### src/rtl/mem_arbiter_pkg.sv
// rtl/mem_arbiter_pkg.sv - shared FSM encoding, port indices and counter width for mem_arbiter
package mem_arbiter_pkg;

  typedef enum logic [1:0] {
    IDLE   = 2'd0,
    ACCESS = 2'd1,
    DONE   = 2'd2
  } arb_state_t;

  localparam logic PORT_0 = 1'b0;
  localparam logic PORT_1 = 1'b1;

  localparam int CNT_W = 4;

endpackage

### src/rtl/mem_arb_rr.sv
// rtl/mem_arb_rr.sv - two-way round-robin pick; pointer only matters when both ports request
module mem_arb_rr
  import mem_arbiter_pkg::*;
(
  input  logic req_0,
  input  logic req_1,
  input  logic pointer,
  output logic winner
);

  always_comb begin
    winner = PORT_0;
    if (req_0 && req_1) begin
      winner = pointer;
    end else if (req_1) begin
      winner = PORT_1;
    end
  end

endmodule

### src/rtl/mem_arbiter.sv
// rtl/mem_arbiter.sv - two-port round-robin arbiter in front of a single combinational-read memory
module mem_arbiter
  import mem_arbiter_pkg::*;
#(
  parameter int WAIT_CYCLES = 1
) (
  input  logic        clk,
  input  logic        rst_n,
  input  logic        req_0,
  input  logic        we_0,
  input  logic [31:0] addr_0,
  input  logic [31:0] wdata_0,
  input  logic        req_1,
  input  logic        we_1,
  input  logic [31:0] addr_1,
  input  logic [31:0] wdata_1,
  output logic        ack_0,
  output logic [31:0] rdata_0,
  output logic        ack_1,
  output logic [31:0] rdata_1,
  output logic        mem_write,
  output logic [31:0] mem_address,
  output logic [31:0] mem_write_data,
  input  logic [31:0] mem_read_data,
  output logic        busy,
  output logic        grant
);

  arb_state_t       state_q, state_d;
  logic [CNT_W-1:0] cnt_q;
  logic             ptr_q;
  logic             grant_q;
  logic             we_q;
  logic [31:0]      addr_q;
  logic [31:0]      wdata_q;
  logic [31:0]      rdata_0_q;
  logic [31:0]      rdata_1_q;
  logic             winner;
  logic             any_req;
  logic             last_access;

  assign any_req     = req_0 || req_1;
  assign last_access = (state_q == ACCESS) && (cnt_q == '0);

  mem_arb_rr u_rr (
    .req_0   (req_0),
    .req_1   (req_1),
    .pointer (ptr_q),
    .winner  (winner)
  );

  always_ff @(posedge clk) begin
    if (!rst_n) begin
      state_q <= IDLE;
    end else begin
      state_q <= state_d;
    end
  end

  always_comb begin
    state_d = state_q;
    case (state_q)
      IDLE:    if (any_req) state_d = ACCESS;
      ACCESS:  if (cnt_q == '0) state_d = DONE;
      DONE:    state_d = IDLE;
      default: state_d = IDLE;
    endcase
  end

  always_comb begin
    busy      = (state_q != IDLE);
    mem_write = last_access && we_q;
    ack_0     = (state_q == DONE) && (grant_q == PORT_0);
    ack_1     = (state_q == DONE) && (grant_q == PORT_1);
  end

  // Request fields are latched at grant so a requester may drop req mid-access.
  always_ff @(posedge clk) begin
    if (!rst_n) begin
      cnt_q     <= '0;
      ptr_q     <= PORT_0;
      grant_q   <= PORT_0;
      we_q      <= 1'b0;
      addr_q    <= '0;
      wdata_q   <= '0;
      rdata_0_q <= '0;
      rdata_1_q <= '0;
    end else begin
      if (state_q == IDLE && any_req) begin
        grant_q <= winner;
        ptr_q   <= ~winner;
        cnt_q   <= CNT_W'(WAIT_CYCLES);
        if (winner == PORT_1) begin
          we_q    <= we_1;
          addr_q  <= addr_1;
          wdata_q <= wdata_1;
        end else begin
          we_q    <= we_0;
          addr_q  <= addr_0;
          wdata_q <= wdata_0;
        end
      end
      if (state_q == ACCESS && cnt_q != '0) begin
        cnt_q <= cnt_q - CNT_W'(1);
      end
      if (last_access) begin
        if (grant_q == PORT_1) begin
          rdata_1_q <= mem_read_data;
        end else begin
          rdata_0_q <= mem_read_data;
        end
      end
    end
  end

  assign mem_address    = addr_q;
  assign mem_write_data = wdata_q;
  assign rdata_0        = rdata_0_q;
  assign rdata_1        = rdata_1_q;
  assign grant          = grant_q;

endmodule

### config.mk
export PLATFORM = asap7
export DESIGN_NAME = mem_arbiter
export DESIGN_NICKNAME = d
export VERILOG_FILES = /design/src/rtl/mem_arbiter_pkg.sv /design/src/rtl/mem_arb_rr.sv /design/src/rtl/mem_arbiter.sv
export SDC_FILE = /design/constraint.sdc
export NUM_CORES = 1
export LEC_CHECK = 0
export BUFFER_PORTS_ARGS = -buffer_cell BUFx2_ASAP7_75t_R
export CAP_MARGIN = 20
export CORE_MARGIN = 0.5
export CORE_UTILIZATION = 49
export CORNER = BC
export CTS_CLUSTER_SIZE = 30
export DETAILED_ROUTE_END_ITERATION = 10
export PLACE_DENSITY = 0.94
export SYNTH_ARGS = -nofsm -noshare
export SYNTH_HDL_FRONTEND = slang
export SYNTH_SLANG_ARGS = --single-unit
### constraint.sdc
# times in ps, capacitances in fF
create_clock -name clk -period 250 [get_ports clk]
set_clock_uncertainty 20 [all_clocks]
set_input_delay 75 -clock clk [delete_from_list [all_inputs] [get_ports clk]]
set_output_delay 75 -clock clk [all_outputs]
set_load 3 [all_outputs]
Yosys cells after proc, flatten, opt, wreduce, memory -nomap -nowiden. Cells that the tools add are included.

Eq/ne operators: 4. Bitwise logic cells: 2. Add/sub/neg operators: 1. Reduce and logical (&&, ||, !) cells: 16. Multiplexer cells: 10.

Operators with widths (number): 32-bit two-way mux (2); 4-bit two-way mux (2); 1-bit logical AND (7); 2-bit AND reduction (3); 4-bit logical NOT (1); 2-bit two-way mux (2); 2-bit case mux with 2 select lines (1); 2-bit nonzero test (2); 4-bit nonzero test (1); 4-bit by 1-bit subtractor with 4-bit output (second input constant) (1); 1-bit two-way mux (3); 2-bit by 1-bit == test with 1-bit output (second input constant) (1); 2-bit == test (second input constant) (1); 2-bit logical NOT (1); 2-bit by 1-bit inequality test with 1-bit output (second input constant) (1); 2-bit inequality test (second input constant) (1); 1-bit NOT (2); 1-bit logical OR (1).

Register bits after elaboration: 137. Output and inout bits: 133. Input bits: 166. Logic and storage cells: 42.

Logic depth before layout (Yosys ltp). Gate-level depths: netlist (run 1).

Word-level depth: 4. Mapped depth: 7. Depth with buffers taken out: 5.

By module. Synthesis (run 1) repeated with hierarchy kept, for this count alone.

Cell total of the unflattened synthesis: 755. Area, all modules: 92.598 µm².

By module, submodules not included: mem_arbiter (times used 1, area an instance 92.437 µm², cells each 753, seq. area each 39.949 µm²); mem_arb_rr (times used 1, area an instance 0.160 µm², cells each 2, seq. area each 0.000 µm²).

Worst setup path before layout (run 1). Ideal clock, no wire load.

Path kind: reg-to-output. Start point: register cnt_q[0]. End point: output mem_write. Required time: 155.0 ps. Buffers on the path: 0. Data arrival time: 110.3 ps. Setup slack: 44.7 ps. Stages on the path, launching flop included: 4. Path through: DFFHQNx1 -> NAND3x2 -> OR4x1 -> NOR2x1.

Longest elaborated chain between the ends: 3.

Ends and longest elaborated chain: from (decl) (RTL line mem_arbiter.sv:30) `logic [CNT_W-1:0] cnt_q;`; from (signal assigned) (RTL line mem_arbiter.sv:92) `cnt_q <= CNT_W'(WAIT_CYCLES);`; from (signal assigned) (RTL line mem_arbiter.sv:104) `cnt_q <= cnt_q - CNT_W'(1);`; 4-bit logical NOT (RTL line mem_arbiter.sv:43) `assign last_access = (state_q == ACCESS) && (cnt_q == '0);`; 1-bit logical AND (RTL line mem_arbiter.sv:43); 1-bit logical AND (RTL line mem_arbiter.sv:72) `mem_write = last_access && we_q;`; to (decl) (RTL line mem_arbiter.sv:21) `output logic mem_write,`.

No other way between the ends.

Final worst setup path (run 1).
Start point: register cnt_q[1]. End point: output mem_write.

The elaborated chain is that of the path after synthesis.

==> results of run 1 <==
[registers in the layout, summed over array words and instances (netlist names)]
name / count
rdata_1: 32
state_q: 2
mem_write_data: 32
mem_address: 32
we_q: 1
grant: 1
rdata_0: 32
ptr_q: 1
cnt_q: 4
[through the flow]
step / hold slack (ps) / instances
final: 13.5 / 1077
after global routing: 10.5 / 1077
after CTS: 12.9 / 1075
after detailed placement: 28.7 / 1028
after global placement: 27.9 / 1028
after floorplan: 26.1 / 667
[per-layer routing]
metal  share of wire, %  GRT usage [%]  up-vias
M7                    0              0        -
M6                    0              0        0
M5                  5.4           4.44        0
M4                   15           6.32      153
M3                   45           20.9      596
M2                   34           24.3     3576
M1                    -              -     2797
[kinds of logic (layout without fill, tap and decap cells)]
family	count (synthesis)	after routing	share of synthesized area (%)
buf+inv	188	500	13.2
compound gates	191	191	26.2
simple gates	151	151	15.4
flops	137	137	45.2
[timing repair]
action | 4_1_cts | 5_1_grt
setup buffers | 15 | 3
pin swaps | 2 | 2
hold buffers | 0 | 0
setup endpoints to repair | 4 | 4
resized for setup | 15 | 1
[worst max-delay path: stages (launching register included)]
cell and delay [ps]:
DFFHQNx2 48, NAND3x2 9, OR4x1 30, NOR2x1 9, BUFx3 16
[synth_stat cells, drive strengths merged]
library cell  number  area share (%)
DFFHQN           137              45
INV              137             6.9
AND2              70             7.0
OA211             67             8.9
NAND2             64             6.3
BUF               51             6.4
OA21              51             5.9
AO22              49             7.3
AO222             15             3.0
AO21               4            0.40
NOR2               4            0.40
AND3               3            0.30
OR3                3            0.30
AND4               2            0.23
AOI21              2            0.26
OR4                2            0.23
OR5                2            0.26
AO221              1            0.17
AOI211             1            0.20
NAND3              1            0.33
OAI21              1            0.13
[layout make-up]
class / count / share of cell area [%]
Clock buffer: 25 / 4.92
Clock inverter: 7 / 0.609
Inverter: 137 / 5.18
Multi-Input combinational cell: 342 / 31.3
Sequential cell: 137 / 34.1
Tap cell: 98 / 2.43
Timing Repair Buffer: 331 / 21.5
[how the worst min path moves through the flow]
stage,to,slack [ps]
after detailed placement,cnt_q[2],29
after floorplan,cnt_q[2],26
after global routing,rdata_1[22],11
after global placement,cnt_q[2],28
final,rdata_0[30],13
after CTS,rdata_1[27],13
[power by group through the flow]
stage          Combinational [mW]  Clock, mW  Sequential [mW]
2_1_floorplan               0.429          0             1.01
5_1_grt                     0.616       1.08            0.992
3_3_place_gp                0.559          0             1.02
3_5_place_dp                0.564          0             1.02
4_1_cts                     0.588       1.05            0.990
6_report                    0.591       1.05            0.989
==> results.ini, run 1 <==
[run_status]
status=finished with violations
violations=negative setup slack

[placement]
place_congestion=0.593
portBuffers=298
placed_area_um2=109
dp_slack_ps=19.5
hpwl_um=1450

[worst_setup_path]
rr_worst_depth=8
crit_path_start=cnt_q[1]
worstPathArrival_ps=176
crit_path_end_kind=output port
crit_path_start_kind=flop
crit_fanout=2
ff2ff_setup_slack_ps=5
crit_end=mem_write
crit-reg2reg-capture=rdata_0[18]
required_ps=155
worst-setup-path-type=flop to output port
reg2reg_from=state_q[1]

[synthesis]
synth_warnings=1
syn_nets=833
netlist_area_um2=88.3
synthCells=667
avgSynthCellArea_um2=0.132
seq_area_frac_synth_pct=45.2
yosys.cell_types.count=27
synth_seq_cells=137

[die]
start_util_pct=50.0
chipWidth_um=14.4
num_rows=49
ioPinCount=299
die_area_um2=208
core_area_um2=176
die_h_um=14.4

[sta]
period_needed_ps=271
fin_setup_tns_ps=-43.5
maxSlewHeadroom_pct=66.7
slew_viol_final=0
final.period_utilization_pct=108
worstMarginPinSlew_ps=106
fmax_mhz=3690
worst_slack_ps=-21.2
final_hold_viol_count=0
rsz0062_at_grt=true
setup_viol=4

[clocking]
cts.path.max_buffers=2
cts-root-buf=BUFx4
clock_latency_ps=63
cts_tree=done
numCtsBuffers=17
clkSinkCount=137
htree_levels=4
path_clk_slew_ps=13

[pwr]
peakVddDrop_v=0.00663
p_sw_share_pct=26.3
power_frac_comb_pct=22.5
p_int_mw=1.94
power_per_cell_area_nw_per_um2=22400
p_clk_share_pct=39.9
p_total_mw=2.63
p_sw_uw=692
seq_power_share_pct=37.6
leakagePower_nw=75.5

[drt]
num_vias=7122
drt_iter0_drc=232
avgViaCountPerCell=6.61
drtPass1Iterations=4
dr_wl_m3_um=874
wire_per_inst_um=1.81
wl_m2_um=673
postRouteAntennaNets=0
drc=0
wirelength_um=1950
wl_m4_um=297

[flow_run]
maxCapViolCount=0

[layout]
multi_input_area_um2=36.7
final_common_cell=BUFx2
final-seq-area_um2=40.0
synthToLayoutAreaGrowth_pct=33.0
fin_util_pct=66.5
diodes=0
final_cell_area_um2=117
fin_nets=1132
drive_gt1_share_pct=58.8
final_cell_mix=BUFx2, INVx1, DFFHQNx1
fillers=781

[global_routing]
grt_pass1_wl_um=3080
grt_pass1_vias=6741
grt_start_max_net_pins=65
grt_overflow=0
gr-usage-all-layers_pct=11.3

[hold_path]
min-delay-start=mem_read_data[30]
hold_path_depth=2
hold_path.class=primary input to flop

No activity file was read; power rests on OpenSTA's default activity.
==> inputs of run 2 (changes only) <==
- CORE_MARGIN: 0.5 -> 1
- SLEW_MARGIN: not set -> 10
- TNS_END_PERCENT: not set -> 30
==> run 2 against run 1 <==
The flow still finishes with violations (negative setup slack). Cell count is 0.37% lower. Die area increased by 14%. Combinational power is 1% lower. Non-clock buffer count is 4 lower. Worst hold slack improved by 1.1 ps. Critical path depth is the same. Flip-flop and latch count is the same. Core utilization shrank 0.95 points. Sequential power about the same. Register-to-register slack improved by 19 ps. Setup slack improved by 4.7 ps. Fmax rose by 1.8%. Largest cell class unchanged.
==> results.ini, run 2 (synthesized netlist as in run 1, its figures left out) <==
[clocking]
clkSinkCount=137  ; unchanged
clock_latency_ps=60  ; -2 ps
path_clk_slew_ps=13  ; about the same
cts.path.max_buffers=2  ; unchanged
cts_tree=done
cts-root-buf=BUFx4
numCtsBuffers=17  ; unchanged
htree_levels=4  ; unchanged

[global_routing]
grt_start_max_net_pins=67  ; +3.1%
grt_overflow=0  ; unchanged
grt_pass1_wl_um=3310  ; +7.5%
grt_pass1_vias=6852  ; +1.6%
gr-usage-all-layers_pct=10.6  ; -0.75 points

[drt]
drt_iter0_drc=133  ; -43%
postRouteAntennaNets=0  ; unchanged
avgViaCountPerCell=6.63  ; +0.25%
drtPass1Iterations=3  ; -1
wirelength_um=2080  ; +6.6%
drc=0  ; unchanged
num_vias=7113  ; -0.13%
wl_m2_um=721  ; +7.1%
dr_wl_m3_um=896  ; +2.5%
wire_per_inst_um=1.94  ; +7.0%
wl_m4_um=318  ; +7.1%

[sta]
fmax_mhz=3750  ; +1.8%
slew_viol_final=0  ; unchanged
fin_setup_tns_ps=-43.7  ; -0.195 ps
rsz0062_at_grt=true
period_needed_ps=266  ; -4.68 ps
maxSlewHeadroom_pct=74.4  ; +7.7 points
final.period_utilization_pct=107  ; -1.9 points
final_hold_viol_count=0  ; unchanged
setup_viol=4  ; unchanged
worst_slack_ps=-16.5  ; +4.68 ps
whs_ps=14.5  ; +1.08 ps
worstMarginPinSlew_ps=81.9  ; -24.5 ps

[layout]
final_common_cell=BUFx2
diodes=0  ; unchanged
fin_nets=1128  ; -0.35%
final_cell_area_um2=116  ; -1.0%
final_cell_mix=BUFx2, INVx1, DFFHQNx1
synthToLayoutAreaGrowth_pct=31.6
final_cells=1073  ; -0.37%
drive_gt1_share_pct=58.7  ; -0.17 points
fillers=813  ; +4.1%

[worst_setup_path]
reg2reg_from=state_q[0]
crit_fanout=2  ; unchanged
crit_chain=NAND3x2, OR4x1, NOR2x1, BUFx3
crit_path_end_kind=output port
ff2ff_setup_slack_ps=23  ; +19 ps
required_ps=155  ; about the same
slowest_delay_ps=46  ; about the same
rr_worst_depth=6  ; -2
worst-setup-path-type=flop to output port
crit-reg2reg-capture=rdata_0[10]
crit_path_start=cnt_q[2]
crit_path_start_kind=flop
cpMaxStageDelayCell=DFFHQNx1
worstPathArrival_ps=171  ; -5 ps
crit_end=mem_write

[die]
chipWidth_um=15.4  ; +6.9%
ioPinCount=299  ; unchanged
start_util_pct=49.8  ; -0.20 points
num_rows=49  ; unchanged
die_h_um=15.4  ; +6.9%
core_area_um2=177  ; +0.40%
die_area_um2=238  ; +14%

[pwr]
leakagePower_nw=74.1  ; -1.8%
peakVddDrop_v=0.00723  ; +9.1%
p_total_mw=2.52  ; -4.0%
power_per_cell_area_nw_per_um2=21700  ; -3.0%

[placement]
placed_area_um2=109  ; unchanged
hpwl_um=1580  ; +9.0%
portBuffers=298  ; unchanged
place_congestion=0.572  ; -3.5%
dpl.cell_count=1028  ; unchanged

[run_status]
violations=negative setup slack
status=finished with violations

[hold_path]
hold_path.class=primary input to flop

[flow_run]
maxCapViolCount=0  ; unchanged

run 2: cell types whose count changed in the layout (fill, tap and decap cells not counted), sizes merged:
cell,change
BUF,-4
run 2: how the worst min path moves through the flow:
stage,from,to,cells after the start
5_1_grt,mem_read_data[30],rdata_0[30],2
3_3_place_gp,cnt_q[3],cnt_q[2],2
3_5_place_dp,cnt_q[3],cnt_q[2],2
2_1_floorplan,cnt_q[3],cnt_q[2],2
4_1_cts,mem_read_data[11],rdata_1[11],2
6_report,mem_read_data[11],rdata_0[11],2
run 2: cell type report:
type	instances	area, µm²	area share [%]
Multi-Input combinational cell	342	36.7	31.6
Tap cell	98	2.86	2.46
Sequential cell	137	40.0	34.4
Clock inverter	7	0.569	0.489
Clock buffer	25	5.25	4.52
Timing Repair Buffer	327	24.7	21.3
Inverter	137	6.08	5.23
run 2: metrics by stage:
step	util, %	setup WS [ps]
floorplan	-	44.7
global placement	61.5	21.0
detailed placement	61.5	19.6
CTS	65.5	-17.7
global route	65.6	-23.3
finish	65.6	-16.5
run 2: what timing repair did:
item | 4_1_cts | 5_1_grt
gates resized for setup | 11 | 0
setup buffers | 12 | 1
pin swaps | 2 | 0
hold buffers | 0 | 0
setup endpoints to repair | 4 | 4
run 2: critical path: cells and delay by family, from the launching register on:
family | cells | cell delay [ps]
and+or+nand+nor | 3 | 48
DFF | 1 | 46
buffers and inverters | 1 | 16
run 2: per-layer routing:
layer	GRT usage [%]	share of wire (%)	up-vias
M1	-	-	2789
M2	21.4	35	3593
M3	19.1	43	568
M4	7.04	15	163
M5	4.93	6.9	0
M6	0	0	0
M7	0	0	-
run 2: where the power goes:
group          internal [mW]  total (mW)  switching, mW
Combinational          0.300       0.584          0.284
Clock                  0.603       0.950          0.347
Sequential             0.950       0.990         0.0394
Total                   1.85        2.52          0.670
==> inputs of run 3 (changes only) <==
- CORE_UTILIZATION: 49 -> 51
- CTS_BUF_LIST: not set -> BUFx4_ASAP7_75t_R
- GPL_TIMING_DRIVEN: not set -> 0
- PLACE_DENSITY: 0.94 -> 0.95
==> run 3 against run 2 <==
Combinational power grew 6.3%. Worst hold slack gained 2.4 ps. Global-route usage grew 0.96 points. Largest power group unchanged. Sequential power shrank 0.9%. Largest cell class unchanged. The run still ends with negative setup slack unresolved.
==> results.ini, run 3 (synthesized netlist as in run 1, its figures left out) <==
[run_status]
status=finished with violations
violations=negative setup slack

[layout]
fin_util_pct=69.2  ; +3.6 points
final_cell_area_um2=118  ; +1.3%
drive_gt1_share_pct=59.4  ; +0.71 points
final_common_cell=BUFx2
final_cells=1098  ; +2.3%
final_cell_mix=BUFx2, INVx1, DFFHQNx1
diodes=0  ; unchanged
synthToLayoutAreaGrowth_pct=33.3
fin_nets=1155  ; +2.4%

[sta]
period_needed_ps=269  ; +2.24 ps
final_hold_viol_count=0  ; unchanged
worst_slack_ps=-18.7  ; -2.24 ps
slew_viol_final=0  ; unchanged
fmax_mhz=3720  ; -0.83%
final.period_utilization_pct=107  ; +0.90 points
maxSlewHeadroom_pct=89.9  ; +15 points
worstMarginPinSlew_ps=32.4  ; -49.5 ps
setup_viol=3  ; -1
rsz0062_at_grt=true

[worst_setup_path]
crit_path_end_kind=output port
slowest_delay_ps=42  ; -4 ps
crit_fanout=10  ; +8
worst-setup-path-type=flop to output port
cpMaxStageDelayCell=DFFHQNx1
crit_path_start_kind=flop
worstPathArrival_ps=174  ; +2 ps
crit_chain=BUFx6f, OR4x1, NOR2x1, BUFx3
required_ps=155  ; about the same

[clocking]
cts_tree=done
path_clk_slew_ps=22  ; +9 ps
clkSinkCount=137  ; unchanged
cts-root-buf=BUFx4
htree_levels=4  ; unchanged
cts.path.max_buffers=2  ; unchanged
clock_latency_ps=56  ; -5 ps
ctsHoldBuffers=0  ; unchanged
numCtsBuffers=17  ; unchanged

[global_routing]
gr-usage-all-layers_pct=11.6  ; +0.96 points
grt_pass1_vias=6959  ; +1.6%
grt_start_max_net_pins=17  ; -75%
grt_overflow=0  ; unchanged
grt_pass1_wl_um=3380  ; +2.1%

[placement]
dp_slack_ps=20.4  ; +0.864 ps
place_congestion=0.593  ; +3.7%
portBuffers=297  ; -0.34%
hpwl_um=1780  ; +13%
placed_area_um2=113  ; +3.4%
dpl.cell_count=1060  ; +3.1%

[die]
start_util_pct=51.9  ; +2.1 points
die_area_um2=230  ; -3.4%
core_area_um2=170  ; -4.0%
num_rows=48  ; -2.0%
ioPinCount=299  ; unchanged
chipWidth_um=15.2  ; -1.7%
die_h_um=15.2  ; -1.7%

[flow_run]
maxCapViolCount=0  ; unchanged

[drt]
postRouteAntennaNets=0  ; unchanged
wire_per_inst_um=2.01  ; +3.9%
wirelength_um=2210  ; +6.3%
avgViaCountPerCell=6.56  ; -1.1%
drc=0  ; unchanged
drt_iter0_drc=158  ; +19%
num_vias=7202  ; +1.3%
drtPass1Iterations=4  ; +1

[pwr]
peakVddDrop_v=0.00598  ; -17%
power_per_cell_area_nw_per_um2=18600  ; -14%
leakagePower_nw=75.3  ; +1.6%

[hold_path]
hold_path.class=primary input to flop

## run 3: cell count changes in the layout (fill, tap and decap cells not counted), moves of 3 or more
cell     before  now
BUFx4         1   17
INVx4         1    4
BUFx24        3    0
INVx3         6    2
BUFx10       16    0
BUFx6f        7   10
BUFx12f       0    6
BUFx3        25   20
BUFx2       298  318
## run 3: path summary, 6_finish.rpt
kind | startpoint | endpoint | slack (ps) | depth (start not counted)
setup / recovery | state_q[0] | mem_write | -19 | 4
hold / removal | mem_read_data[6] | rdata_1[6] | 17 | 2
setup reg to reg | cnt_q[1] | rdata_0[4] | 38 | 7
hold reg to reg | cnt_q[3] | cnt_q[2] | 29 | 2
## run 3: per-layer routing
metal | vias to the layer above | global-route usage, % | wire length (µm)
M3 | 628 | 21.4 | 946
M5 | 0 | 5.37 | 163
M7 | - | 0 | 0
M4 | 165 | 7.64 | 384
M6 | 0 | 0 | 0
M1 | 2843 | - | -
M2 | 3566 | 22.8 | 715
## run 3: what timing repair did
action / in CTS / in global routing
setup buffers: 5 / 1
gates resized for setup: 6 / 5
pin swaps: 3 / 2
setup endpoints to repair: 3 / 4
## run 3: final cells by class
| cell class | instances | area [µm²] |
|---|---|---|
| Fill cell | 796 | 52.4 |
| Sequential cell | 137 | 40.0 |
| Multi-Input combinational cell | 342 | 36.7 |
| Timing Repair Buffer | 303 | 22.4 |
| Inverter | 137 | 6.05 |
| Buffer | 51 | 5.61 |
| Tap cell | 96 | 2.80 |
| Clock inverter | 15 | 2.48 |
| Clock buffer | 17 | 1.74 |
## run 3: power breakdown
group / switching [mW] / internal (mW)
Clock: 0.377 / 0.215
Sequential: 0.0389 / 0.942
Combinational: 0.295 / 0.326
Total: 0.711 / 1.48
## run 3: worst max-delay path: cells and delay by family, from the launching register on
| family | cells | cell delay [ps] |
|---|---|---|
| buf+inv | 2 | 35 |
| simple gates | 2 | 41 |
| flops | 1 | 42 |
## run 3: through the flow
| step | hold WS, ps | TNS, ps | power, mW |
|---|---|---|---|
| finish | 17.0 | -20.4 | 2.19 |
| global route | 13.4 | -46.7 | 2.25 |
| CTS | 16.1 | -20.9 | 2.20 |
| detailed placement | 29.2 | 0 | 1.62 |
| global placement | 27.7 | 0 | 1.62 |
| floorplan | 26.1 | 0 | 1.44 |
